## config.mk

```make
export PLATFORM = asap7
export DESIGN_NAME = axi4_burst_wr_master
export DESIGN_NICKNAME = d
export VERILOG_FILES = /design/src/rtl/axi4_burst_wr_master.sv
export SDC_FILE = /design/constraint.sdc
export NUM_CORES = 1
export LEC_CHECK = 0
export BUFFER_PORTS_ARGS = -buffer_cell BUFx4_ASAP7_75t_R
export CAP_MARGIN = 20
export CORE_ASPECT_RATIO = 0.9
export CORE_UTILIZATION = 40
export CORNER = TC
export CTS_BUF_LIST = BUFx2_ASAP7_75t_R BUFx4_ASAP7_75t_R BUFx8_ASAP7_75t_R
export DETAILED_ROUTE_END_ITERATION = 6
export GPL_TIMING_DRIVEN = 0
export PLACE_DENSITY = 0.64
export SYNTH_ARGS = -nofsm -noshare
export SYNTH_HDL_FRONTEND = slang
export SYNTH_SLANG_ARGS = --single-unit
```

## constraint.sdc

```tcl
# times in ps, capacitances in fF
create_clock -name clk -period 1480 [get_ports clk]
set_clock_uncertainty 15 [all_clocks]
set_input_delay 148 -clock clk [delete_from_list [all_inputs] [get_ports clk]]
set_output_delay 148 -clock clk [all_outputs]
set_load 0.5 [all_outputs]
```

## src/rtl/axi4_burst_wr_master.sv

```systemverilog
// -----------------------------------------------------------------------------
// axi4_burst_wr_master
//   Takes a write command (word-aligned start address plus a length in 32-bit
//   words), streams the payload from a valid/ready source and issues it as a
//   sequence of AXI4 INCR write bursts. Each burst is at most MAX_BURST beats
//   and never crosses a 4 KB boundary. Only one burst is in flight: the next
//   AW is issued after the previous B response has been taken.
//
// Ports
//   clk, rst              clock (rising edge), asynchronous active-high reset
//   cmd_valid/cmd_ready   command handshake; cmd_addr (bits [1:0] dropped),
//                         cmd_len in words
//   s_data/s_valid/s_ready  payload source, passed straight through to W
//   aw*                   AXI4 write address channel (size 4 B, INCR)
//   w*                    AXI4 write data channel (wdata = s_data, all strobes)
//   bresp/bvalid/bready   AXI4 write response channel
//   busy                  high while a command is being worked on
//   done                  one-cycle pulse when the whole command has completed
//   err                   (only with AXI4_WR_BRESP_CHK_EN) sticky flag, set by
//                         any non-OKAY write response, cleared on reset and on
//                         command accept
//
// Build option
//   AXI4_WR_BRESP_CHK_EN  adds the err output; otherwise bresp is ignored.
// -----------------------------------------------------------------------------
module axi4_burst_wr_master #(
  parameter int MAX_BURST = 16
) (
  input  logic        clk,
  input  logic        rst,
  input  logic        cmd_valid,
  output logic        cmd_ready,
  input  logic [31:0] cmd_addr,
  input  logic [15:0] cmd_len,
  input  logic [31:0] s_data,
  input  logic        s_valid,
  output logic        s_ready,
  output logic [31:0] awaddr,
  output logic [7:0]  awlen,
  output logic [2:0]  awsize,
  output logic [1:0]  awburst,
  output logic        awvalid,
  input  logic        awready,
  output logic [31:0] wdata,
  output logic [3:0]  wstrb,
  output logic        wlast,
  output logic        wvalid,
  input  logic        wready,
  input  logic [1:0]  bresp,
  input  logic        bvalid,
  output logic        bready,
  output logic        busy,
  output logic        done
`ifdef AXI4_WR_BRESP_CHK_EN
  ,
  output logic        err
`endif
);

  // state  | meaning
  // -------+-----------------------------------------------------------
  // S_IDLE | waiting for a command, cmd_ready high
  // S_AW   | presenting burst address/length, waiting for awready
  // S_W    | passing source beats to W until the wlast handshake
  // S_B    | waiting for the write response of the current burst
  typedef enum logic [1:0] {S_IDLE, S_AW, S_W, S_B} state_t;

  localparam logic [16:0] MAX_B17 = 17'(MAX_BURST);

  state_t      state, state_nx;
  logic [31:0] addr_q;
  logic [7:0]  awlen_q;
  logic [15:0] rem_q;
  logic [7:0]  beat_q;
  logic        done_q;
  logic        last_beat;
  logic [8:0]  beats;
  logic        unused_bits;

  // Beats in the next burst, returned as awlen (beats-1). Worked in 17 bits so
  // the words-to-boundary term (up to 1024) and MAX_BURST=256 do not wrap.
  function automatic logic [7:0] burst_awlen(input logic [11:0] offs,
                                             input logic [15:0] rem);
    logic [16:0] room;
    logic [16:0] n;
    room = (17'd4096 - {5'd0, offs}) >> 2;
    n    = {1'b0, rem};
    if (n > MAX_B17) n = MAX_B17;
    if (n > room)    n = room;
    burst_awlen = 8'(n - 17'd1);
  endfunction

  assign last_beat = (beat_q == awlen_q);
  assign beats     = {1'b0, awlen_q} + 9'd1;

  // State register and datapath registers
  always_ff @(posedge clk or posedge rst) begin
    if (rst) begin
      state   <= S_IDLE;
      addr_q  <= 32'd0;
      awlen_q <= 8'd0;
      rem_q   <= 16'd0;
      beat_q  <= 8'd0;
      done_q  <= 1'b0;
    end else begin
      state  <= state_nx;
      done_q <= 1'b0;
      case (state)
        S_IDLE: begin
          if (cmd_valid) begin
            if (cmd_len == 16'd0) begin
              done_q <= 1'b1;
            end else begin
              addr_q  <= {cmd_addr[31:2], 2'b00};
              rem_q   <= cmd_len;
              awlen_q <= burst_awlen({cmd_addr[11:2], 2'b00}, cmd_len);
            end
          end
        end
        S_AW: begin
          if (awready) beat_q <= 8'd0;
        end
        S_W: begin
          if (s_valid && wready) begin
            beat_q <= beat_q + 8'd1;
            if (last_beat) begin
              // 32-bit add wraps modulo 2^32 past 0xFFFF_FFFC
              addr_q <= addr_q + {21'd0, beats, 2'b00};
              rem_q  <= rem_q - {7'd0, beats};
            end
          end
        end
        S_B: begin
          if (bvalid) begin
            if (rem_q == 16'd0) done_q  <= 1'b1;
            else                awlen_q <= burst_awlen(addr_q[11:0], rem_q);
          end
        end
        default: ;
      endcase
    end
  end

  // Next-state logic
  always_comb begin
    state_nx = state;
    case (state)
      S_IDLE: if (cmd_valid && (cmd_len != 16'd0)) state_nx = S_AW;
      S_AW:   if (awready) state_nx = S_W;
      S_W:    if (s_valid && wready && last_beat) state_nx = S_B;
      S_B:    if (bvalid) state_nx = (rem_q == 16'd0) ? S_IDLE : S_AW;
      default: state_nx = S_IDLE;
    endcase
  end

  // Output decode; W is a combinational pass-through of the source
  always_comb begin
    cmd_ready = 1'b0;
    awvalid   = 1'b0;
    wvalid    = 1'b0;
    s_ready   = 1'b0;
    wlast     = 1'b0;
    bready    = 1'b0;
    case (state)
      S_IDLE: cmd_ready = 1'b1;
      S_AW:   awvalid   = 1'b1;
      S_W: begin
        wvalid  = s_valid;
        s_ready = wready;
        wlast   = last_beat;
      end
      S_B:    bready    = 1'b1;
      default: ;
    endcase
  end

  assign busy    = (state != S_IDLE);
  assign done    = done_q;
  assign awaddr  = addr_q;
  assign awlen   = awlen_q;
  assign awsize  = 3'd2;
  assign awburst = 2'b01;
  assign wdata   = s_data;
  assign wstrb   = 4'hF;

`ifdef AXI4_WR_BRESP_CHK_EN
  always_ff @(posedge clk or posedge rst) begin
    if (rst) begin
      err <= 1'b0;
    end else if ((state == S_IDLE) && cmd_valid) begin
      err <= 1'b0;
    end else if ((state == S_B) && bvalid && (bresp != 2'b00)) begin
      err <= 1'b1;
    end
  end
  assign unused_bits = &{1'b0, cmd_addr[1:0]};
`else
  assign unused_bits = &{1'b0, cmd_addr[1:0], bresp};
`endif

endmodule

```

## asap7_excerpts/config.mk

```make
# Excerpt of asap7/config.mk
# A value set with ?= is a default, which the design's own settings replace.
export DONT_USE_CELLS          = *x1p*_ASAP7* *xp*_ASAP7*
export DONT_USE_CELLS          += SDF* ICG*
export IO_PLACER_H             ?= M4
export IO_PLACER_V             ?= M5
export MIN_ROUTING_LAYER       ?= M2
export MIN_CLK_ROUTING_LAYER   ?= M4
export MAX_ROUTING_LAYER       ?= M7
```

## asap7_excerpts/tech.lef

```lef
# Excerpt of asap7/lef/asap7_tech_1x_201209.lef
LAYER M2
  TYPE ROUTING ;
  DIRECTION HORIZONTAL ;
  WIDTH 0.018 ;
  PITCH 0.045 0.036 ;
END M2
LAYER M3
  TYPE ROUTING ;
  DIRECTION VERTICAL ;
  PITCH 0.036 ;
  WIDTH 0.018 ;
END M3
LAYER M4
  TYPE ROUTING ;
  DIRECTION HORIZONTAL ;
  PITCH 0.048 ;
  WIDTH 0.024 ;
END M4
LAYER M5
  TYPE ROUTING ;
  DIRECTION VERTICAL ;
  PITCH 0.048 ;
  WIDTH 0.024 ;
END M5
LAYER M6
  TYPE ROUTING ;
  DIRECTION HORIZONTAL ;
  PITCH 0.064 ;
  WIDTH 0.032 ;
END M6
LAYER M7
  TYPE ROUTING ;
  DIRECTION VERTICAL ;
  PITCH 0.064 ;
  WIDTH 0.032 ;
  TYPE ROUTING ;
  DIRECTION VERTICAL ;
END M7
# Excerpt of asap7/lef/asap7sc7p5t_28_R_1x_220121a.lef
SITE asap7sc7p5t
  CLASS CORE ;
  SIZE 0.054 BY 0.270 ;
END asap7sc7p5t
```

## asap7_excerpts/setRC.tcl

```tcl
# Excerpt of asap7/setRC.tcl
# Resistance in kohm and capacitance in fF, per um of wire. Final timing uses extracted values instead.
set_layer_rc -layer M2 -resistance 4.62311E-02 -capacitance 1.84542E-01
set_layer_rc -layer M3 -resistance 3.63251E-02 -capacitance 1.53955E-01
set_layer_rc -layer M4 -resistance 2.03083E-02 -capacitance 1.89434E-01
set_layer_rc -layer M5 -resistance 1.93005E-02 -capacitance 1.71593E-01
set_layer_rc -layer M6 -resistance 1.18619E-02 -capacitance 1.76146E-01
set_layer_rc -layer M7 -resistance 1.25311E-02 -capacitance 1.47030E-01
set_wire_rc -signal -resistance 3.23151E-02 -capacitance 1.73323E-01
set_wire_rc -clock -resistance 5.13971E-02 -capacitance 1.44549E-01
```

## asap7_excerpts/cells.lib

```liberty
/* Parts of the Liberty data used for synthesis and timing (excerpt, values as in the source).
   Cells: for some kinds of gate, the type with the most total area after synthesis (run 1). It also
   covers part of the worst setup path after layout (run 1). Delay tables are given for some arcs of
   that path, cut to the rows and columns near its slews and loads. Of an arc's conditions, only
   those that set its delay on the path are kept. Further tables are examples, with their first few
   index points only. All files have the units and conditions of the first. Everything else is left
   out. */
/* asap7/lib/NLDM/asap7sc7p5t_AO_RVT_TT_nldm_211120.lib.gz */
library (asap7sc7p5t_AO_RVT_TT_nldm_211120) {
  delay_model : table_lookup;
  capacitive_load_unit (1,ff);
  leakage_power_unit : "1pW";
  time_unit : "1ps";
  voltage_unit : "1V";
  nom_temperature : 25;
  nom_voltage : 0.7;
  operating_conditions (PVT_0P7V_25C) {
    process : 1;
    temperature : 25;
    voltage : 0.7;
  }
  lu_table_template (delay_template_7x7_x1) {
    variable_1 : input_net_transition;
    variable_2 : total_output_net_capacitance;
  }
  cell (AO21x1_ASAP7_75t_R) {
    area : 0.08748;
    leakage_power () {
      value : 121.333;
    }
    pin (Y) {
      direction : output;
      function : "(A1 * A2) + (B)";
    }
    pin (A1) {
      direction : input;
      capacitance : 0.556025;
    }
    pin (A2) {
      direction : input;
      capacitance : 0.57002;
    }
    pin (B) {
      direction : input;
      capacitance : 0.570737;
    }
  }
  cell (AOI22x1_ASAP7_75t_R) {
    area : 0.1458;
    pin (Y) {
      direction : output;
      function : "(!A1 * !B1) + (!A1 * !B2) + (!A2 * !B1) + (!A2 * !B2)";
      timing () {
        related_pin : "B1";
        timing_sense : negative_unate;
        timing_type : combinational;
        when : "(!A1 * A2 * B2)";
        cell_rise (delay_template_7x7_x1) {
          index_1 ("10, 20");
          index_2 ("0.72, 1.44");
          values ( \
            "13.9653, 16.807", \
            "16.6124, 19.5234" \
          );
        }
      }
    }
    pin (A1) {
      direction : input;
      capacitance : 1.07125;
    }
    pin (A2) {
      direction : input;
      capacitance : 1.20547;
    }
    pin (B1) {
      direction : input;
      capacitance : 0.977455;
    }
    pin (B2) {
      direction : input;
      capacitance : 1.12135;
    }
  }
}
/* asap7/lib/NLDM/asap7sc7p5t_INVBUF_RVT_TT_nldm_220122.lib.gz */
library (asap7sc7p5t_INVBUF_RVT_TT_nldm_211120) {
  lu_table_template (delay_template_7x7_x1) {
    variable_1 : input_net_transition;
    variable_2 : total_output_net_capacitance;
  }
  power_lut_template (power_template_7x7_x1) {
    variable_1 : input_transition_time;
    variable_2 : total_output_net_capacitance;
  }
  cell (BUFx2_ASAP7_75t_R) {
    area : 0.0729;
    leakage_power () {
      value : 136.426;
    }
    pin (Y) {
      direction : output;
      function : "A";
      internal_power () {
        related_pin : "A";
        rise_power (power_template_7x7_x1) {
          index_1 ("5, 10");
          index_2 ("1.44, 2.88");
          values ( \
            "0.173793, 0.182104", \
            "0.170148, 0.177769" \
          );
        }
      }
    }
    pin (A) {
      direction : input;
      capacitance : 0.534279;
    }
  }
  cell (BUFx6f_ASAP7_75t_R) {
    area : 0.1458;
    pin (Y) {
      direction : output;
      function : "A";
      timing () {
        related_pin : "A";
        timing_sense : positive_unate;
        timing_type : combinational;
        cell_fall (delay_template_7x7_x1) {
          index_1 ("20, 40");
          index_2 ("5.76, 11.52");
          values ( \
            "23.4789, 27.2467", \
            "29.6023, 33.501" \
          );
        }
      }
    }
    pin (A) {
      direction : input;
      capacitance : 1.20287;
    }
  }
  cell (INVx1_ASAP7_75t_R) {
    area : 0.04374;
    pin (Y) {
      direction : output;
      function : "!A";
      timing () {
        related_pin : "A";
        timing_sense : negative_unate;
        timing_type : combinational;
        cell_fall (delay_template_7x7_x1) {
          index_1 ("10, 20, 40, 80, 160");
          index_2 ("1.44, 2.88");
          values ( \
            "10.1596, 14.8368", \
            "13.3743, 18.4017", \
            "17.8226, 24.5832", \
            "23.7179, 33.1966", \
            "31.2389, 44.3655" \
          );
        }
      }
    }
    pin (A) {
      direction : input;
      capacitance : 0.619928;
    }
  }
}
/* asap7/lib/NLDM/asap7sc7p5t_SEQ_RVT_TT_nldm_220123.lib */
library (asap7sc7p5t_SEQ_RVT_TT_nldm_220123) {
  lu_table_template (delay_template_7x7) {
    variable_1 : input_net_transition;
    variable_2 : total_output_net_capacitance;
  }
  power_lut_template (passive_power_template_7x1) {
    variable_1 : input_transition_time;
  }
  cell (DFFASRHQNx1_ASAP7_75t_R) {
    area : 0.37908;
    leakage_power () {
      value : 288.555;
    }
    pin (QN) {
      direction : output;
      function : "IQN";
      timing () {
        related_pin : "CLK";
        timing_sense : non_unate;
        timing_type : rising_edge;
        cell_fall (delay_template_7x7) {
          index_1 ("20, 40, 80");
          index_2 ("0.72, 1.44");
          values ( \
            "57.3852, 63.2169", \
            "63.0432, 68.8819", \
            "71.2421, 77.1001" \
          );
        }
      }
    }
    pin (CLK) {
      direction : input;
      capacitance : 0.462899;
      internal_power () {
        when : "(!D * !RESETN * !SETN * !QN)";
        rise_power (passive_power_template_7x1) {
          index_1 ("5, 10");
          values ( \
            "0.267014, 0.264108" \
          );
        }
      }
    }
    pin (D) {
      direction : input;
      capacitance : 0.561679;
    }
    pin (RESETN) {
      direction : input;
      capacitance : 0.73979;
    }
    pin (SETN) {
      direction : input;
      capacitance : 1.07945;
    }
    ff (IQN,IQNN) {
      clear : "!SETN";
      clocked_on : "CLK";
      next_state : "!D";
      preset : "!RESETN";
    }
  }
}
/* asap7/lib/NLDM/asap7sc7p5t_SIMPLE_RVT_TT_nldm_211120.lib.gz */
library (asap7sc7p5t_SIMPLE_RVT_TT_nldm_211120) {
  lu_table_template (delay_template_7x7_x1) {
    variable_1 : input_net_transition;
    variable_2 : total_output_net_capacitance;
  }
  cell (FAx1_ASAP7_75t_R) {
    area : 0.20412;
    pin (CON) {
      direction : output;
      function : "(!A * !B) + (!A * !CI) + (!B * !CI)";
      timing () {
        related_pin : "B";
        timing_sense : negative_unate;
        timing_type : combinational;
        when : "(!A * CI)";
        cell_rise (delay_template_7x7_x1) {
          index_1 ("10, 20, 40");
          index_2 ("0.72, 1.44");
          values ( \
            "22.0323, 27.8644", \
            "25.1712, 31.0582", \
            "31.3969, 37.3889" \
          );
        }
      }
    }
    pin (SN) {
      direction : output;
      function : "(A * B * !CI) + (A * !B * CI) + (!A * B * CI) + (!A * !B * !CI)";
    }
    pin (A) {
      direction : input;
      capacitance : 1.82696;
    }
    pin (B) {
      direction : input;
      capacitance : 1.99671;
    }
    pin (CI) {
      direction : input;
      capacitance : 1.49446;
    }
  }
  cell (OR3x1_ASAP7_75t_R) {
    area : 0.08748;
    pin (Y) {
      direction : output;
      function : "(A) + (B) + (C)";
      timing () {
        related_pin : "C";
        timing_sense : positive_unate;
        timing_type : combinational;
        cell_fall (delay_template_7x7_x1) {
          index_1 ("40, 80");
          index_2 ("0.72, 1.44");
          values ( \
            "34.8504, 38.4776", \
            "40.131, 43.9123" \
          );
        }
      }
    }
    pin (A) {
      direction : input;
      capacitance : 0.591509;
    }
    pin (B) {
      direction : input;
      capacitance : 0.553062;
    }
    pin (C) {
      direction : input;
      capacitance : 0.553348;
    }
  }
  cell (XNOR2x2_ASAP7_75t_R) {
    area : 0.16038;
    pin (Y) {
      direction : output;
      function : "(A * B) + (!A * !B)";
      timing () {
        related_pin : "B";
        timing_sense : negative_unate;
        timing_type : combinational;
        when : "!A";
        cell_rise (delay_template_7x7_x1) {
          index_1 ("10, 20");
          index_2 ("1.44, 2.88");
          values ( \
            "29.7374, 33.0178", \
            "32.7222, 36.0274" \
          );
        }
      }
    }
    pin (A) {
      direction : input;
      capacitance : 0.972655;
    }
    pin (B) {
      direction : input;
      capacitance : 0.940348;
    }
  }
}
```

# [Cells and area after synthesis (run 1), for the excerpt's cell types]
[synth_cells_by_type] cell="DFFASRHQNx1" n=62 total_area_um2=23.503
[synth_cells_by_type] cell="BUFx2" n=80 total_area_um2=5.832
[synth_cells_by_type] cell="AO21x1" n=58 total_area_um2=5.074
[synth_cells_by_type] cell="AOI22x1" n=27 total_area_um2=3.937
[synth_cells_by_type] cell="XNOR2x2" n=23 total_area_um2=3.689
[synth_cells_by_type] cell="INVx1" n=73 total_area_um2=3.193
[synth_cells_by_type] cell="OR3x1" n=28 total_area_um2=2.449
[synth_cells_by_type] cell="FAx1" n=7 total_area_um2=1.429
[synth_cells_by_type] cell="BUFx6f" n=3 total_area_um2=0.437
[synth_cells_by_type] cell="other types (36)" n=300 total_area_um2=32.790
[synth_cells_by_type] cell="all cells" n=661 total_area_um2=82.333

# [Cell delays on the worst setup path of the routed design (run 1)]
# With extracted wires. A load is pins plus wire; the timer also models wire resistance, so a delay can differ from the table's value at that load.
[layout_launch] kind="register -> register" launch_clock_arrival_ps=63.0
[layout_path_arcs] cell="DFFASRHQNx1" arc="CLK->QN" edges="rise->fall" wire_delay_in_ps=0.0 input_transition_ps=21.9 fanout=1 load_cap_fF=1.22 cell_delay_ps=61.9
[layout_path_arcs] cell="BUFx6f" arc="A->Y" edges="fall->fall" wire_delay_in_ps=0.0 input_transition_ps=25.4 fanout=10 load_cap_fF=10.38 cell_delay_ps=27.3
[layout_path_arcs] cell="XNOR2x2" arc="B->Y" edges="fall->rise" wire_delay_in_ps=2.6 input_transition_ps=19.9 fanout=2 load_cap_fF=2.83 cell_delay_ps=35.8
[layout_path_arcs] cell="INVx1" arc="A->Y" edges="rise->fall" wire_delay_in_ps=0.2 input_transition_ps=18.7 fanout=1 load_cap_fF=2.07 cell_delay_ps=15.1
[layout_path_arcs] cell="FAx1" arc="B->CON" edges="fall->rise" wire_delay_in_ps=0.1 input_transition_ps=18.4 fanout=1 load_cap_fF=0.89 cell_delay_ps=26.1
[layout_path_arcs] cell="INVx1" arc="A->Y" edges="rise->fall" wire_delay_in_ps=0.1 input_transition_ps=44.5 fanout=1 load_cap_fF=2.10 cell_delay_ps=21.5
[layout_path_arcs] cell="FAx1" arc="CI->CON" edges="fall->rise" wire_delay_in_ps=0.4 input_transition_ps=25.3 fanout=1 load_cap_fF=0.81 cell_delay_ps=25.5
[layout_path_arcs] cell="INVx1" arc="A->Y" edges="rise->fall" wire_delay_in_ps=0.1 input_transition_ps=41.8 fanout=1 load_cap_fF=1.53 cell_delay_ps=18.5
[layout_path_arcs] cell="FAx1" arc="CI->CON" edges="fall->rise" wire_delay_in_ps=0.1 input_transition_ps=20.5 fanout=2 load_cap_fF=2.52 cell_delay_ps=37.5
[layout_path_arcs] cell="FAx1" arc="CI->CON" edges="rise->fall" wire_delay_in_ps=0.4 input_transition_ps=68.0 fanout=3 load_cap_fF=2.91 cell_delay_ps=46.5
[layout_path_arcs] cell="OR3x1" arc="C->Y" edges="fall->fall" wire_delay_in_ps=0.3 input_transition_ps=57.9 fanout=2 load_cap_fF=1.26 cell_delay_ps=40.0
[layout_path_arcs] cell="AO21x1" arc="A2->Y" edges="fall->fall" wire_delay_in_ps=0.1 input_transition_ps=16.7 fanout=2 load_cap_fF=1.66 cell_delay_ps=26.1
[layout_path_arcs] cell="AO33x2" arc="B3->Y" edges="fall->fall" wire_delay_in_ps=0.1 input_transition_ps=17.1 fanout=2 load_cap_fF=2.62 cell_delay_ps=47.7
[layout_path_arcs] cell="AND4x1" arc="D->Y" edges="fall->fall" wire_delay_in_ps=0.5 input_transition_ps=19.9 fanout=5 load_cap_fF=3.57 cell_delay_ps=31.3
[layout_path_arcs] cell="AND2x2" arc="B->Y" edges="fall->fall" wire_delay_in_ps=0.2 input_transition_ps=28.8 fanout=4 load_cap_fF=2.77 cell_delay_ps=30.0
[layout_path_arcs] cell="AND4x1" arc="D->Y" edges="fall->fall" wire_delay_in_ps=0.3 input_transition_ps=15.0 fanout=1 load_cap_fF=0.72 cell_delay_ps=19.6
[layout_path_arcs] cell="AO21x1" arc="B->Y" edges="fall->fall" wire_delay_in_ps=0.1 input_transition_ps=9.4 fanout=1 load_cap_fF=1.20 cell_delay_ps=23.9
[layout_path_arcs] cell="AOI22x1" arc="B1->Y" edges="fall->rise" wire_delay_in_ps=0.1 input_transition_ps=13.9 fanout=1 load_cap_fF=0.66 cell_delay_ps=14.8
[layout_capture] arrival_ps=617.6 required_ps=1510.9 slack_ps=893.2

==> results of run 1 <==
==> path summary, 6_finish.rpt <==
check	slack, ps	to
min reg2reg	46	awaddr[29]
max in group asynchronous	1258	rem_q[12]
max reg2reg	893	rem_q[14]
max	893	rem_q[14]
min in group asynchronous	91	beat_q[3]
min	46	awaddr[29]
==> sequential cells by signal, summed over array words and instances (netlist names) <==
register,cells
awaddr,30
awlen,5
beat_q,8
done,1
rem_q,16
state,2
==> cell families (layout without fill, tap and decap cells) <==
group | after synthesis | in the layout | synth area share [%]
and+or+nand+nor | 188 | 188 | 21.23
xor gates and xnor gates | 28 | 28 | 5.490
adders and majority gates | 12 | 12 | 2.532
DFF | 62 | 62 | 28.55
AOI/OAI and AO/OA | 208 | 208 | 30.07
buffers and inverters | 161 | 309 | 12.02
other | 2 | 73 | 0.1063
==> metrics by stage <==
step,worst slack [ps],hold slack [ps],power [uW],std cells,utilization (%)
after global routing,878.8,46.29,430.6,980,51.00
after CTS,899.7,45.11,413.4,980,51.00
final,893.2,46.45,414.1,980,51.00
after floorplan,937.7,42.99,317.8,732,-
after global placement,898.7,45.69,379.5,962,49.96
after detailed placement,898.0,45.63,380.0,964,50.29
==> metal layers <==
layer / up-vias / global-route usage (%)
M7: - / 0
M6: 0 / 0
M5: 2 / 2.774
M4: 95 / 3.588
M3: 515 / 19.75
M2: 3905 / 23.86
M1: 2633 / -
==> where the power goes <==
part	internal [uW]	total, uW	switching, uW
Clock	13.1	33.6	20.5
Combinational	139	276	137
Sequential	78.5	105	26.5
==> synthesized netlist by cell type (all sizes together) (5+ instances only) <==
cell type / instances
OA21: 28
NAND2: 31
OR5: 13
AO21: 58
OR3: 28
AOI22: 27
OA211: 10
AND3: 33
OR4: 16
DFFASRHQN: 62
OA22: 7
AOI21: 9
MAJ: 5
INV: 75
NOR2: 13
BUF: 86
OA31: 5
OR2: 17
AND4: 10
AO22: 7
AND2: 22
OAI21: 34
XNOR2: 25
FA: 7
==> final cells by class <==
type	count	area share (%)
clock inverters	6	0.4358
inverters	75	3.205
multi-input cells	436	47.09
clock buffers	10	0.9559
tie cells	73	3.078
well taps	100	2.811
repair buffers	132	13.41
flip-flops and latches	62	22.66
plain buffers	86	6.354
==> results.cfg, run 1 <==
[worst_setup_path]
crit_path_max_fanout = 10
worstPathCellList = BUFx6f > XNOR2x2 > INVx1 > FAx1 > INVx1 > FAx1 > INVx1 > FAx1 > FAx1 > OR3x1 > AO21x1 > AO33x2 > AND4x1 > AND2x2 > AND4x1 > AO21x1 > AOI22x1
arrival_ps = 618
r2r_cells = 17
required_ps = 1511
crit_cells = 17
crit_family = adder cells
path_buf_inv = 4
rr_startpoint = awlen[0]
critPathKind = flip-flop to flip-flop
cp-start-kind = flip-flop
cp_common_cell = FAx1
critPathLaunch = awlen[0]
cp_slowest_cell = DFFASRHQNx1
end_kind = flip-flop
slowest_delay_ps = 62

[synth]
netlist_area_sq_um = 82.33
ys.flop_type = DFFASRHQNx1
ys_ff_latch = 62
async_reset_ff_share_pct = 100.0
ys_warn_count = 1
yosysTopAreaCell = DFFASRHQNx1
syn_avg_cell_area_sq_um = 0.1246
yosysSeqAreaShare_pct = 28.55
synth_cell_types = 45
ys_top_cells_by_area = DFFASRHQNx1 29%, BUFx2 7.1%, AO21x1 6.2%
yosysTopAreaCellShare_pct = 28.55
synthCells = 661

[finish]
drive_gt1_share_pct = 41.48
layout.cells.most_common = BUFx4
area_growth_pct = 25.98
seq_area_sq_um = 23.50
fin_area_sq_um = 103.7
multiInputGateArea_sq_um = 48.84
fillers = 1163
mostFrequentLayoutCells = 139 x BUFx4, 81 x BUFx2, 72 x INVx1
fin_nets = 971
diodes = 0

[routing]
wire_per_inst_um = 2.309
dr.pass1.iters = 4
drc = 0
m4WireLength_um = 241
totalWireLength_um = 2263
dr_wl_m3_um = 1046
drt-m2-wl_um = 882
via_count = 7150
ant_nets = 0
vias_per_cell = 7.296
drt_iter0_drc = 170

[place]
hpwl_um = 1798
gp_congestion = 0.5787
port_buffers = 130
place_area_sq_um = 102.3

[clock_tree]
clock_path_buffers = 2
root_buffer = BUFx4
htree_levels = 3
tritoncts = built
cts_hold_buf = 0
cts_resized = 0
numClockSinks = 62
postCtsSetupRepairBufs = 0
cts_buffers = 9
clock_latency_ps = 65
path_clk_slew_ps = 23

[floorplan]
core_area_sq_um = 203.4
die_h_um = 15.61
num_rows = 50
fp.dieW_um = 17.12
ioPinCount = 178
die_area_sq_um = 267.3
start_util_pct = 40.48

[timing]
relSlewSlack_pct = 69.06
finalCritPeriodShare_pct = 39.65
fin_setup_tns_ps = 0
setup_violations = 0
fin_crit_ps = 586.8
rsz0062_at_grt = no
worstMarginPinSlew_ps = 99.02
max_freq_mhz = 1704
finalHoldViolCount = 0
slew_violations = 0

[power_and_ir_drop]
ir_worst_vdd_v = 0.001046
leakagePower_uw = 0.08232
powerDensity_nw_per_um2 = 3993

[worst_hold_path]
min_from = awaddr[29]
hold_depth = 1
hold_path.class = flip-flop to flip-flop

[global_route]
overflow = 0
grt_pass1_wl_um = 3486
grt_use_total_pct = 10.21
grt_pass1_vias = 6538
grt_max_degree = 24

[flow_run]
drv_cap = 0

[status]
status = completed
(Power assumes the default switching activity.)
==> run 2: changes to the inputs <==
--- a/config.mk
+++ b/config.mk
@@ -13,7 +13,7 @@
 export CTS_BUF_LIST = BUFx2_ASAP7_75t_R BUFx4_ASAP7_75t_R BUFx8_ASAP7_75t_R
 export DETAILED_ROUTE_END_ITERATION = 6
 export GPL_TIMING_DRIVEN = 0
-export PLACE_DENSITY = 0.64
+export PLACE_DENSITY = 0.66
 export SYNTH_ARGS = -nofsm -noshare
 export SYNTH_HDL_FRONTEND = slang
 export SYNTH_SLANG_ARGS = --single-unit
==> constraint.sdc (replaced) <==
# times in ps, capacitances in fF
create_clock -name clk -period 480 [get_ports clk]
set_clock_uncertainty 15 [all_clocks]
set_input_delay 48 -clock clk [delete_from_list [all_inputs] [get_ports clk]]
set_output_delay 48 -clock clk [all_outputs]
set_load 0.5 [all_outputs]
==> run 2 against run 1 <==
The run now ends with setup timing unresolved. Die area did not move. Maximum frequency rose by 9.1%. Final cell count rose by 6.1%. Clock-buffer cell count fell by 1. Worst hold slack got worse by 37 ps. Wire length rose by 4.3%. Global-route usage rose by 0.36 points. First-iteration DRC count fell by 23%. Largest power group unchanged.
==> results.cfg, run 2 (synthesized netlist as in run 1, its figures left out) <==
[power_and_ir_drop]
pwr-share-clk_pct = 7.9
leakagePower_uw = 0.09049
swShare_pct = 43.66
combPwrFrac_pct = 68.3
power_frac_seq_pct = 23.8
p_int_uw = 770.7
power_uw = 1368
ir_worst_vdd_v = 0.002917
p_sw_uw = 597.2
powerDensity_nw_per_um2 = 12520

[clock_tree]
path_clk_slew_ps = 27
numClockSinks = 62
clock_latency_ps = 66
cts_buffers = 9
tritoncts = built
clock_path_buffers = 2
htree_levels = 3
root_buffer = BUFx4

[worst_hold_path]
hold_path.class = input port to flip-flop
hold_depth = 4

[global_route]
overflow = 0
grt_pass1_wl_um = 3575
grt_pass1_vias = 6768
grt_max_degree = 26
grt_use_total_pct = 10.57

[worst_setup_path]
critPathKind = flip-flop to flip-flop
r2r_cells = 17
cp-start-kind = flip-flop
crit_path_max_fanout = 4
required_ps = 510
end_kind = flip-flop
cp_common_cell = FAx1
slowest_delay_ps = 62
arrival_ps = 568
worstPathCellList = BUFx6f > XNOR2x2 > INVx2 > FAx1 > INVx1 > FAx1 > INVx1 > FAx1 > FAx1 > OR3x1 > AO21x1 > AO33x2 > AND4x2 > AND2x4 > AND4x1 > AO21x1 > AOI22x1
cp_slowest_cell = DFFASRHQNx1

[timing]
slew_violations = 0
fin_crit_ps = 537.6
finalHoldViolCount = 0
relSlewSlack_pct = 74.39
finalWorstSetupSlack_ps = -57.61
setup_violations = 25
worstMarginPinSlew_ps = 81.94
finalCritPeriodShare_pct = 112.0
max_freq_mhz = 1860
rsz0062_at_grt = yes

[floorplan]
die_h_um = 15.61
core_area_sq_um = 203.4
die_area_sq_um = 267.3
fp.dieW_um = 17.12
num_rows = 50
start_util_pct = 40.48
ioPinCount = 178

[finish]
drive_gt1_share_pct = 45.96
layout.cells.most_common = BUFx4
fillers = 1180
mostFrequentLayoutCells = 139 x BUFx4, 105 x BUFx2, 70 x INVx1
seq_area_sq_um = 23.50
area_growth_pct = 32.73
fin_nets = 1031
fin_area_sq_um = 109.3
multiInputGateArea_sq_um = 49.18
largest_reg_flops = 30
diodes = 0

[place]
port_buffers = 130
place_area_sq_um = 102.4
hpwl_um = 1813
gp_congestion = 0.5941

[routing]
wire_per_inst_um = 2.270
dr.pass1.iters = 4
via_count = 7600
drt_iter0_drc = 131
vias_per_cell = 7.308
ant_nets = 0
totalWireLength_um = 2361
drc = 0

[status]
status = finished with violations
violations = setup timing

[flow_run]
drv_cap = 0
==> run 2: changes by cell type in the layout (fill, tap and decap cells not counted), moves of 3 or more <==
cell	delta
BUFx3	+30
BUFx2	+24
AND2x2	-3
AND2x4	+3
BUFx6f	+3
==> run 2: final timing paths <==
| kind | startpoint | end | slack (ps) |
|---|---|---|---|
| max in group asynchronous | rst | beat_q[6] | 329 |
| setup reg to reg | awlen[0] | rem_q[14] | -58 |
| hold reg to reg | awaddr[31] | awaddr[31] | 45 |
| hold / removal | cmd_addr[28] | awaddr[28] | 9 |
| min in group asynchronous | rst | awaddr[25] | 17 |
| setup / recovery | awlen[0] | rem_q[14] | -58 |
==> run 2: worst max-delay path: cells and delay by family (launching register included) <==
| kind | cells | cell delay (ps) |
|---|---|---|
| XOR/XNOR | 1 | 32 |
| AND/OR/NAND/NOR | 4 | 103 |
| AO/OA/AOI/OAI | 4 | 106 |
| flip-flops | 1 | 62 |
| buffers and inverters | 4 | 71 |
| adder cells (fa/ha/maj) | 4 | 127 |
==> run 2: layout make-up <==
cell class                 instances  share of cell area, %
tap                              100                  2.668
sequential                        62                  21.51
clock inverter                     7                 0.5470
timing repair buffer             193                  17.49
buffer                            85                  5.951
inverter                          75                  3.069
tie                               73                  2.922
clock buffer                       9                 0.8406
multi-input combinational        436                  45.00
==> run 2: what timing repair did <==
item,in CTS,in global routing
setup buffers,27,10
endpoints found under the hold margin,37,0
gates resized for setup,11,3
pin swaps,34,11
hold buffers,25,0
setup endpoints to repair,19,29
==> run 2: metrics by stage <==
| stage | std cells | worst slack, ps | setup TNS (ps) | hold slack [ps] | utilization (%) |
|---|---|---|---|---|---|
| detailed placement | 964 | -89.85 | -673.0 | 46.09 | 50.33 |
| global route | 1040 | -72.90 | -973.5 | 3.987 | 53.73 |
| finish | 1040 | -57.61 | -699.1 | 9.353 | 53.73 |
| global placement | 962 | -90.38 | -678.5 | 45.44 | 50.01 |
| CTS | 1032 | -56.07 | -707.6 | 6.841 | 53.35 |
| floorplan | 732 | -55.87 | -291.0 | 40.75 | - |
==> run 2: metal layers <==
metal	global-route usage, %	vias to the layer above	wire, um
M5	3.713	0	112
M1	-	2753	-
M2	25.67	4102	898
M7	0	-	0
M4	2.695	122	273
M6	0	0	0
M3	19.77	623	1076
==> run 2: power by group through the flow <==
stage                     clock [uW]  sequential [uW]  combinational [uW]
after detailed placement           0              326                 850
final                            109              325                 934
after global routing             115              330                 973
after floorplan                    0              314                 666
after global placement             0              327                 845
after CTS                        110              322                 904
==> run 3: changes to the inputs <==
--- a/config.mk
+++ b/config.mk
@@ -7,13 +7,15 @@
 export LEC_CHECK = 0
 export BUFFER_PORTS_ARGS = -buffer_cell BUFx4_ASAP7_75t_R
 export CAP_MARGIN = 20
+export CELL_PAD_IN_SITES_DETAIL_PLACEMENT = 0
+export CELL_PAD_IN_SITES_GLOBAL_PLACEMENT = 1
 export CORE_ASPECT_RATIO = 0.9
-export CORE_UTILIZATION = 40
+export CORE_UTILIZATION = 38
 export CORNER = TC
 export CTS_BUF_LIST = BUFx2_ASAP7_75t_R BUFx4_ASAP7_75t_R BUFx8_ASAP7_75t_R
 export DETAILED_ROUTE_END_ITERATION = 6
 export GPL_TIMING_DRIVEN = 0
-export PLACE_DENSITY = 0.66
+export PLACE_DENSITY = 0.79
 export SYNTH_ARGS = -nofsm -noshare
 export SYNTH_HDL_FRONTEND = slang
 export SYNTH_SLANG_ARGS = --single-unit
==> run 3 against run 2 <==
The flow still finishes with violations (setup timing). Clock power about the same. Core utilization down 2.1 points. First-iteration DRC count up 33%. Sequential share of layout area down 0.083 points. Largest cell class unchanged. Maximum frequency down 1.1%. Worst hold slack worse by 2.9 ps. Non-clock buffer count up 3. Largest power group unchanged. Global-route usage down 0.36 points. Critical path depth down 1.
==> results.cfg, run 3 (synthesized netlist as in run 1, its figures left out) <==
[status]
status = finished with violations
violations = setup timing

[timing]
finalCritPeriodShare_pct = 113.3
fin_setup_tns_ps = -728.5
slew_violations = 0
fin_crit_ps = 543.7
relSlewSlack_pct = 71.82
max_freq_mhz = 1839
finalWorstSetupSlack_ps = -63.71
rsz0062_at_grt = yes
worstMarginPinSlew_ps = 90.19
setup_violations = 26
finalHoldViolCount = 0

[power_and_ir_drop]
ir_worst_vdd_v = 0.003455
powerDensity_nw_per_um2 = 12490
leakagePower_uw = 0.09178

[finish]
fillers = 1199
drive_gt1_share_pct = 46.18
fin_area_sq_um = 109.7
largest_reg_flops = 30
fin_nets = 1034
postLayoutCoreUtil_pct = 51.58
area_growth_pct = 33.24
final_cells = 1044
diodes = 0
layout.cells.most_common = BUFx4
mostFrequentLayoutCells = 139 x BUFx4, 105 x BUFx2, 70 x INVx1

[routing]
ant_nets = 0
vias_per_cell = 7.243
drt_iter0_drc = 174
via_count = 7562
drc = 0
totalWireLength_um = 2404
wire_per_inst_um = 2.303
dr.pass1.iters = 4

[global_route]
grt_max_degree = 29
grt_use_total_pct = 10.21
grt_pass1_wl_um = 3594
overflow = 0
grt_pass1_vias = 6724

[floorplan]
fp.dieW_um = 17.52
start_util_pct = 38.72
ioPinCount = 178
core_area_sq_um = 212.7
die_h_um = 15.96
die_area_sq_um = 279.6
num_rows = 51

[clock_tree]
cts_buffers = 9
path_clk_slew_ps = 23
tritoncts = built
clock_latency_ps = 64
root_buffer = BUFx4
clock_path_buffers = 2
htree_levels = 3
numClockSinks = 62

[worst_setup_path]
crit_path_end = rem_q[14]
r2r_cells = 16
rrSetupSlack_ps = -64
end_kind = flip-flop
cp-start-kind = flip-flop
rr_startpoint = awlen[0]
r2r_end = rem_q[14]
critPathKind = flip-flop to flip-flop
critPathLaunch = awlen[0]
crit_path_max_fanout = 4
arrival_ps = 573
required_ps = 509

[place]
pre_cts_ws_ps = -95.27
hpwl_um = 1832
placed_cells = 966
place_area_sq_um = 102.4
gp_congestion = 0.5931
port_buffers = 130

[flow_run]
drv_cap = 0

[worst_hold_path]
hold_path.class = input port to async pin
## run 3: cell types whose count changed in the layout (fill, tap and decap cells not counted), moves of 2 or more
cell | previous run | this run
BUFx6f | 6 | 8
BUFx3 | 31 | 34
INVx3 | 3 | 0
BUFx8 | 0 | 2
INVx6 | 2 | 0
## run 3: repair_timing
action | CTS | global route
setup endpoints to repair | 20 | 29
hold endpoints to repair | 41 | 0
pin swaps | 31 | 17
hold buffers | 24 | 0
resized for setup | 8 | 3
setup buffers | 31 | 8
## run 3: layout make-up
| cell class | count | area, sq um | share of cell area (%) |
|---|---|---|---|
| Sequential cell | 62 | 23.50 | 21.42 |
| Clock inverter | 3 | 0.2333 | 0.2127 |
| Timing Repair Buffer | 195 | 19.27 | 17.57 |
| Multi-Input combinational cell | 436 | 49.18 | 44.83 |
| Tap cell | 102 | 2.974 | 2.711 |
| Inverter | 75 | 3.353 | 3.057 |
| Tie cell | 73 | 3.193 | 2.911 |
| Clock buffer | 12 | 1.341 | 1.223 |
| Buffer | 86 | 6.648 | 6.061 |
## run 3: power by group
part           leakage [uW]  total (uW)  internal, uW  switching, uW
sequential           0.0112         325           242           82.8
clock               0.00188         112          52.0           60.4
combinational        0.0787         933           486            447
total                0.0918        1370           780            590
## run 3: worst min path at each step
stage / from / to / cells past startpoint
floorplan: cmd_len[10] / rem_q[10] / 2
global placement: awaddr[29] / awaddr[29] / 1
detailed placement: awaddr[29] / awaddr[29] / 1
CTS: rst / awaddr[27] / 3
global route: rst / awaddr[25] / 3
finish: rst / awaddr[27] / 3
## run 3: critical path, cell delays in order, from the launching register on
cell	delay, ps
DFFASRHQNx1	62
BUFx6f	23
BUFx3	23
NOR2x2	13
XNOR2x2	41
FAx1	25
INVx1	18
FAx1	41
FAx1	45
OR3x1	41
AO21x1	26
AO33x2	41
AND4x2	27
AND2x4	23
AND4x1	18
AO21x1	23
AOI22x1	15
## run 3: stage by stage
stage / power (uW) / hold WS [ps]
2_1_floorplan: 980.0 / 40.75
3_3_place_gp: 1175 / 45.88
3_5_place_dp: 1178 / 46.95
4_1_cts: 1352 / 7.990
5_1_grt: 1421 / 6.887
6_report: 1370 / 6.421
## run 3: metal layers
metal | vias up | routed length (um) | GRT usage [%]
M4 | 122 | 264 | 2.728
M5 | 0 | 109 | 3.562
M2 | 4103 | 940 | 25.69
M1 | 2757 | - | -
M3 | 580 | 1089 | 18.33
M7 | - | 0 | 0
M6 | 0 | 0 | 0
